## src/rtl/serial_subtractor_pkg.sv

```systemverilog
// Shared types and constants for the bit-serial subtractor.
package serial_subtractor_pkg;

  localparam int DEFAULT_WIDTH = 8;

  typedef enum logic [1:0] {
    IDLE = 2'd0,
    BUSY = 2'd1,
    DONE = 2'd2
  } state_t;

endpackage

```

## src/rtl/serial_subtractor_if.sv

```systemverilog
// Start/result handshake bundle of the bit-serial subtractor.
interface serial_subtractor_if
  import serial_subtractor_pkg::*;
#(
  parameter int WIDTH = DEFAULT_WIDTH
);

  logic             start;
  logic [WIDTH-1:0] input1;
  logic [WIDTH-1:0] input2;
  logic             ready;
  logic             done;
  logic [WIDTH-1:0] difference;
  logic             borrow;

  modport master (
    output start, input1, input2,
    input  ready, done, difference, borrow
  );

  modport slave (
    input  start, input1, input2,
    output ready, done, difference, borrow
  );

endinterface

```

## src/rtl/fullsubtractor_bit.sv

```systemverilog
// One-bit combinational full subtractor: d = a - b - bin, bout = borrow out.
module fullsubtractor_bit (
  input  logic a,
  input  logic b,
  input  logic bin,
  output logic d,
  output logic bout
);

  // Difference bit and borrow out of a single column
  always_comb begin
    d    = a ^ b ^ bin;
    bout = (~a & b) | (~(a ^ b) & bin);
  end

endmodule

```

## src/rtl/serial_subtractor.sv

```systemverilog
// Bit-serial unsigned subtractor: input1 - input2, LSB first, one bit per clock.
module serial_subtractor
  import serial_subtractor_pkg::*;
#(
  parameter int WIDTH = DEFAULT_WIDTH
) (
  input  logic               clk,
  input  logic               rst_n,
  serial_subtractor_if.slave bus
);

  localparam int             CW       = $clog2(WIDTH + 1);
  localparam logic [CW-1:0]  LAST_BIT = CW'(WIDTH - 1);

  state_t           r_state;
  state_t           w_state_nxt;
  logic [CW-1:0]    r_cnt;
  logic             r_bin;
  logic [WIDTH-1:0] r_a;
  logic [WIDTH-1:0] r_b;
  logic [WIDTH-1:0] r_res;
  logic [WIDTH-1:0] r_diff;
  logic             r_borrow;
  logic [WIDTH-1:0] w_res_nxt;
  logic             w_d;
  logic             w_bout;
  logic             w_accept;
  logic             w_last;

  assign w_accept = (r_state == IDLE) && bus.start;
  assign w_last   = (r_state == BUSY) && (r_cnt == LAST_BIT);

  fullsubtractor_bit u_bit (
    .a    (r_a[0]),
    .b    (r_b[0]),
    .bin  (r_bin),
    .d    (w_d),
    .bout (w_bout)
  );

  // New difference bit enters at the MSB so that after WIDTH shifts bit 0 sits at the LSB;
  // written as shifts so WIDTH=1 needs no special case.
  assign w_res_nxt = (r_res >> 1) | (WIDTH'(w_d) << (WIDTH - 1));

  // State register
  always_ff @(posedge clk or negedge rst_n) begin
    if (!rst_n) r_state <= IDLE;
    else        r_state <= w_state_nxt;
  end

  // Next-state logic; start outside IDLE is simply dropped
  always_comb begin
    w_state_nxt = r_state;
    case (r_state)
      IDLE:    if (bus.start) w_state_nxt = BUSY;
      BUSY:    if (w_last)    w_state_nxt = DONE;
      DONE:                   w_state_nxt = IDLE;
      default:                w_state_nxt = IDLE;
    endcase
  end

  // Handshake outputs decoded from state
  always_comb begin
    bus.ready = (r_state == IDLE);
    bus.done  = (r_state == DONE);
  end

  // Bit counter, borrow flop and published result; reset aborts any operation in flight
  always_ff @(posedge clk or negedge rst_n) begin
    if (!rst_n) begin
      r_cnt    <= '0;
      r_bin    <= 1'b0;
      r_diff   <= '0;
      r_borrow <= 1'b0;
    end else if (w_accept) begin
      r_cnt <= '0;
      r_bin <= 1'b0;
    end else if (r_state == BUSY) begin
      r_cnt <= r_cnt + 1'b1;
      r_bin <= w_bout;
      if (w_last) begin
        r_diff   <= w_res_nxt;
        r_borrow <= w_bout;
      end
    end
  end

  // Operand and result shift registers; contents are don't-care outside BUSY
  always_ff @(posedge clk) begin
    if (w_accept) begin
      r_a   <= bus.input1;
      r_b   <= bus.input2;
      r_res <= '0;
    end else if (r_state == BUSY) begin
      r_a   <= r_a >> 1;
      r_b   <= r_b >> 1;
      r_res <= w_res_nxt;
    end
  end

  assign bus.difference = r_diff;
  assign bus.borrow     = r_borrow;

endmodule
```

## src/flat_wrapper.sv

```systemverilog
// flat-port wrapper written by rule: the top's interface ports become plain ports
module serial_subtractor_flat import serial_subtractor_pkg::*;
#(
  parameter int WIDTH = DEFAULT_WIDTH
)
  (clk, rst_n, bus_start, bus_input1, bus_input2, bus_ready, bus_done, bus_difference, bus_borrow);
  serial_subtractor_if #(.WIDTH(WIDTH)) bus_i ();
  input  logic clk;
  input  logic rst_n;
  input wire logic [$bits(bus_i.start)-1:0] bus_start;
  input wire logic [$bits(bus_i.input1)-1:0] bus_input1;
  input wire logic [$bits(bus_i.input2)-1:0] bus_input2;
  output wire logic [$bits(bus_i.ready)-1:0] bus_ready;
  output wire logic [$bits(bus_i.done)-1:0] bus_done;
  output wire logic [$bits(bus_i.difference)-1:0] bus_difference;
  output wire logic [$bits(bus_i.borrow)-1:0] bus_borrow;
  assign bus_i.start = bus_start;
  assign bus_i.input1 = bus_input1;
  assign bus_i.input2 = bus_input2;
  assign bus_ready = bus_i.ready;
  assign bus_done = bus_i.done;
  assign bus_difference = bus_i.difference;
  assign bus_borrow = bus_i.borrow;
  serial_subtractor #(.WIDTH(WIDTH)) u_core (.clk(clk), .rst_n(rst_n), .bus(bus_i));
endmodule
```

## config.mk

```make
export PLATFORM = asap7
export DESIGN_NAME = serial_subtractor_flat
export DESIGN_NICKNAME = d
export VERILOG_FILES = /design/src/rtl/serial_subtractor_pkg.sv /design/src/rtl/serial_subtractor_if.sv /design/src/rtl/fullsubtractor_bit.sv /design/src/rtl/serial_subtractor.sv /design/src/flat_wrapper.sv
export SDC_FILE = /design/constraint.sdc
export NUM_CORES = 1
export LEC_CHECK = 0
export ABC_CLOCK_PERIOD_IN_PS = 180
export CORE_UTILIZATION = 50
export CORNER = TC
export CTS_BUF_LIST = BUFx4_ASAP7_75t_R
export DETAILED_ROUTE_END_ITERATION = 7
export DONT_BUFFER_PORTS = 1
export HOLD_SLACK_MARGIN = 12.0
export PLACE_DENSITY = 0.75
export REMOVE_ABC_BUFFERS = 1
export SLEW_MARGIN = 20
export SYNTH_ARGS = -nofsm -noshare
export SYNTH_HDL_FRONTEND = slang
export SYNTH_SLANG_ARGS = --single-unit
export TNS_END_PERCENT = 30
```

## constraint.sdc

```tcl
# times in ps, capacitances in fF
create_clock -name clk -period 180 [get_ports clk]
set_clock_uncertainty 10 [all_clocks]
set_input_delay 36 -clock clk [delete_from_list [all_inputs] [get_ports clk]]
set_output_delay 36 -clock clk [all_outputs]
set_load 1 [all_outputs]
```

# Yosys cells after proc, flatten, opt, wreduce, memory -nomap -nowiden
# Cells that the tools add are included.
[totals] input_bits=19 word_cells=40 regBits=40 output_inout_bits=11
[op_classes] bitwise_logic=9 muxes=11 n_addsub=1 eq_ne=5 reduce_logical=6
[ops] operator="2-to-1 mux 8 bit" n=4
[ops] operator="2-to-1 mux 4 bit" n=2
[ops] operator="bitwise OR 7 x 8 -> 8 bit" n=1
[ops] operator="adder 4 x 1 -> 4 bit (second input constant)" n=1
[ops] operator="== test 4 x 3 -> 1 bit (second input constant)" n=1
[ops] operator="2-to-1 mux 2 bit" n=2
[ops] operator="case mux 2 bit (2 select lines)" n=1
[ops] operator="NOT 1 bit" n=3
[ops] operator="AND reduction 3 bit" n=1
[ops] operator="AND 1 bit" n=2
[ops] operator="== test 2 x 1 -> 1 bit (second input constant)" n=1
[ops] operator="== test 2 bit (second input constant)" n=1
[ops] operator="logical AND 1 bit" n=2
[ops] operator="logical NOT 2 bit" n=1
[ops] operator="2-to-1 mux 1 bit" n=2
[ops] operator="inequality test 2 x 1 -> 1 bit (second input constant)" n=1
[ops] operator="inequality test 2 bit (second input constant)" n=1
[ops] operator="AND reduction 2 bit" n=1
[ops] operator="nonzero test 2 bit" n=1
[ops] operator="XOR 1 bit" n=2
[ops] operator="bitwise OR 1 bit" n=1

# Depth between registers and ports, before layout
[logic_depth] word_depth=6 mapped_depth=5 ltp_nobuf=5

# By module
# From an unflattened synthesis, not the netlist that was laid out.
[hier_totals] cells_unflattened=164 hier_area_um2=23.765
[modules_own_cells] module="serial_subtractor" cells_each=161 n_inst=1 area_each_um2=23.415 seq_area_each_um2=12.772
[modules_own_cells] module="fullsubtractor_bit" cells_each=3 n_inst=1 area_each_um2=0.350 seq_area_each_um2=0.000

# Least setup slack after synthesis
# No wires, ideal clock.
[synth_timing] path_type="reg2reg" start="register u_core.r_cnt[1]" end="register u_core.r_diff[7] (netlist: u_core.bus.difference[7])" t_required_ps=161.7 path_stages_with_launch=5 setup_ps=8.3 slack_ps=-32.9 arrival_time_ps=194.6 synth_period_minus_slack_ps=212.9 n_path_buf=1 cell_sequence="DFFASRHQNx1 > OR3x1 > BUFx6f > OR5x1 > OA21x2"
[synth_between] elab_chain_len=3
[synth_lines] element="from (decl)" line="serial_subtractor.sv:17" rtl="logic [CW-1:0] r_cnt;"
[synth_lines] element="from (signal assigned)" line="serial_subtractor.sv:79" rtl="r_cnt <= r_cnt + 1'b1;"
[synth_lines] element="== test 4 x 3 -> 1 bit" line="serial_subtractor.sv:31" rtl="assign w_last = (r_state == BUSY) && (r_cnt == LAST_BIT);"
[synth_lines] element="logical AND 1 bit" line="serial_subtractor.sv:31"
[synth_lines] element="AND reduction 3 bit (no line)"
[synth_lines] element="to (signal assigned)" line="serial_subtractor.sv:82" rtl="r_diff <= w_res_nxt;"
[synth_lines] element="to (decl)" line="serial_subtractor.sv:22" rtl="logic [WIDTH-1:0] r_diff;"
# Every way passes these cells.
# A chain may end at the register's enable or synchronous reset.

# Worst setup path in the final report
[layout_timing] start="register u_core.r_state[1]" end="register u_core.r_b[6]"
[layout_between] elab_chain_len=3 elab_cells_between_ends=5 classes_between="eq/ne (1); mux (1); reduce/logical (3)"
[layout_lines] element="from (decl)" line="serial_subtractor.sv:15" rtl="state_t r_state;"
[layout_lines] element="from (signal assigned)" line="serial_subtractor.sv:48" rtl="else r_state <= w_state_nxt;"
[layout_lines] element="logical NOT 2 bit" line="serial_subtractor.sv:30" rtl="assign w_accept = (r_state == IDLE) && bus.start;"
[layout_lines] element="logical AND 1 bit" line="serial_subtractor.sv:30"
[layout_lines] element="2-to-1 mux 8 bit or nonzero test 2 bit (tied branches)"
[layout_lines] element="to (signal assigned)" line="serial_subtractor.sv:92" rtl="r_b <= bus.input2;"
[layout_lines] element="to (signal assigned)" line="serial_subtractor.sv:96" rtl="r_b <= r_b >> 1;"
[layout_lines] element="to (decl)" line="serial_subtractor.sv:20" rtl="logic [WIDTH-1:0] r_b;"
# Parallel ways exist; a longest one is shown, timed or not.

==> results.yml <==
outcome:
  outcome: "finished, violations left"
  violations: "setup timing"
finish:
  fin_util: 0.668
  drive_gt1_frac: 0.409
  antenna_cells: 0
  fillers: 232
  area_growth_pct: 30.1
  multi_input_area_um2: 9.40
  fin_nets: 276
  regArea_um2: 12.8
routing:
  wl_m4_um: 57
  wl_m2_um: 187
  firstDrtPassIters: 4
  routed_via_density: 6.57
  wl_m3_um: 281
  wl_per_cell_um: 1.73
  num_vias: 2031
  remaining_drc_errors: 0
  final_antenna_net_count: 0
  drtIter0Drc: 28
  totalWireLength_um: 535
critical_path:
  worst_ep_required_time_ps: 223
  critical_path_class: "flip-flop to flip-flop"
  critPathLaunchType: "flip-flop"
  worst_setup_path_end_kind: "flip-flop"
  reg2reg_to: "u_core.r_b[6]"
  rr_worst_depth: 6
  worstPathArrival_ps: 269
  r2r_slack_ps: -46
  crit_fanout: 6
  startpoint: "u_core.r_state[1]"
  r2r-start: "u_core.r_state[1]"
sta:
  setup_viol_count_final: 41
  maxSlewHeadroom: 0.779
  fmax_mhz: 4430
  finalSetupTns_ps: -1631
  worst_slack_ps: -45.8
  hold_viol: 0
  holdWs_ps: 18.9
  min_period_ps: 226
  rsz0062_at_grt: "true"
  drv_slew: 0
  min_period_over_period: 1.25
  worst_slew_pin_slew_ps: 70.9
global_route:
  grt_max_degree: 25
  globalRouteOverflowTotal: 0
  grt_pass1_vias: 1944
  gr-usage-all-layers: 0.0806
  grt_pass1_wl_um: 891
cts:
  numCtsBuffers: 5
  insertion_delay_ps: 56
  clock-sinks: 39
  clockBufferDepth: 2
  cts_root_buf: "BUFx4"
  cts_tree: "done"
  h-tree-depth: 2
  clk_pin_slew_ps: 23
floorplanning:
  start_util: 0.514
  die_area_um2: 83.6
  row_count: 26
  num_io_pins: 30
  core_area_um2: 49.7
  fp.dieH_um: 9.14
  fp.dieW_um: 9.14
job:
  cap_violations: 0
synthesis:
  synthCells: 181
  synth-xor-area-share: 0
  synth.most_common_cell: "INVx1"
  synth_common_cells: "INVx1, DFFHQNx1, AO32x1, AO21x1"
  synth_comb_area_leader: "compound AO/OA/AOI/OAI gates"
  synth.area.top_cells: "DFFHQNx1, DFFASRHQNx1, AO32x1"
  yosysSeqAreaShare: 0.501
  synthAdderAreaFrac: 0.00800
  synth_cell_types: 27
  synth_top_area_cell: "DFFHQNx1"
  synth-simple-area-share: 0.0892
  yosysWarnings: 1
  async_flop_share: 0.410
  synth_area_um2: 25.5
  synth_compound_area_frac: 0.269
  synth_seq_cells: 39
  synthFlopType: "DFFHQNx1"
  avgSynthCellArea_um2: 0.141
  yosysTopAreaCellShare: 0.263
pwr:
  power.switching_mw: 0.394
  powerDensity_mw_per_mm2: 36300
  p_leak_nw: 27.5
  p_clk_frac: 0.125
  seqPwrFrac: 0.403
  vdd_drop_max_uv: 7460
  sw_frac_of_total: 0.327
  p_int_mw: 0.811
  pwr-share-comb: 0.472
worst_hold_path:
  hold_path_class: "primary input to flip-flop"
  min_from: "bus_start"
  hold_depth: 4
  hold_end: "u_core.r_res[7]"
placement:
  post-place-ws_ps: -57.4
  gp_congestion: 0.510
  dp_hpwl_um: 323
  portBuffers: 0
## area by class of cell
cell class,instances,area share
tap,52,0.0457
clock buffer,6,0.0185
timing repair buffer,68,0.182
inverter,41,0.0593
clock inverter,2,0.00440
multi-input combinational,85,0.284
sequential,39,0.385
tie,16,0.0211
## metal layers
metal  track usage  share of wire
M7               0              0
M6               0              0
M5          0.0195          0.017
M4          0.0326           0.11
M3           0.170           0.53
M2           0.168           0.35
## what timing repair did
item | CTS | global route
pin swaps | 3 | 15
endpoints found under the setup margin | 42 | 49
cloned | 0 | 1
resized for setup | 13 | 9
setup buffers | 5 | 4
endpoints found under the hold margin | 35 | 0
hold buffers | 39 | 0
## kinds of logic after synthesis
| kind of cell | Yosys count |
|---|---|
| simple gates | 21 |
| other cells | 1 |
| compound gates | 63 |
| flops | 39 |
| fa+ha+maj | 1 |
| buf+inv | 56 |
## layout by cell type (no fill, tap or decap), types with 3 or more instances in the layout
cell type / instances
DFFASRHQNx1: 16
INVx1: 38
DFFHQNx1: 23
BUFx6f: 11
AO21x1: 18
BUFx3: 17
OR5x1: 9
INVx3: 3
BUFx4: 6
TIEHIx1: 16
OA21x2: 16
BUFx2: 39
AO32x1: 22
## sequential cells by signal (all words and copies together), names as in the netlist
register and count:
u_core.r_cnt 4, u_core.r_a 8, u_core.bus.difference 8, u_core.r_state 2
u_core.bus.borrow 1, u_core.r_res 7, u_core.r_bin 1, u_core.r_b 8
## critical path, cell delays in order, from the launching register on
cell	delay [ps]
DFFASRHQNx1	62
BUFx6f	26
BUFx6f	20
AND3x4	29
BUFx6f	21
AO32x1	30
AO21x1	23
## worst max path at each step
stage	cells past startpoint	end	slack, ps
final	6	u_core.r_b[6]	-46
after global routing	6	u_core.r_a[6]	-52
after CTS	6	u_core.r_a[5]	-46
after detailed placement	4	u_core.r_res[7]	-57
after global placement	4	u_core.r_res[7]	-52
after floorplan	3	u_core.r_res[7]	-170
## stage by stage
stage | instances | instance area, um^2 | total power [mW]
after global routing | 309 | 33.2 | 1.24
after floorplan | 181 | 24.6 | 0.884
final | 309 | 33.2 | 1.21
after detailed placement | 252 | 28.1 | 1.00
after global placement | 252 | 28.1 | 0.990
after CTS | 304 | 32.6 | 1.18
## power by group through the flow
stage	Combinational (mW)	Sequential (mW)	Clock, mW
after floorplan	0.368	0.517	0
after global placement	0.489	0.501	0
after detailed placement	0.501	0.503	0
after global routing	0.593	0.492	0.157
after CTS	0.548	0.487	0.150
final	0.568	0.486	0.150
Note: power is estimated with default switching activity, not from simulation.
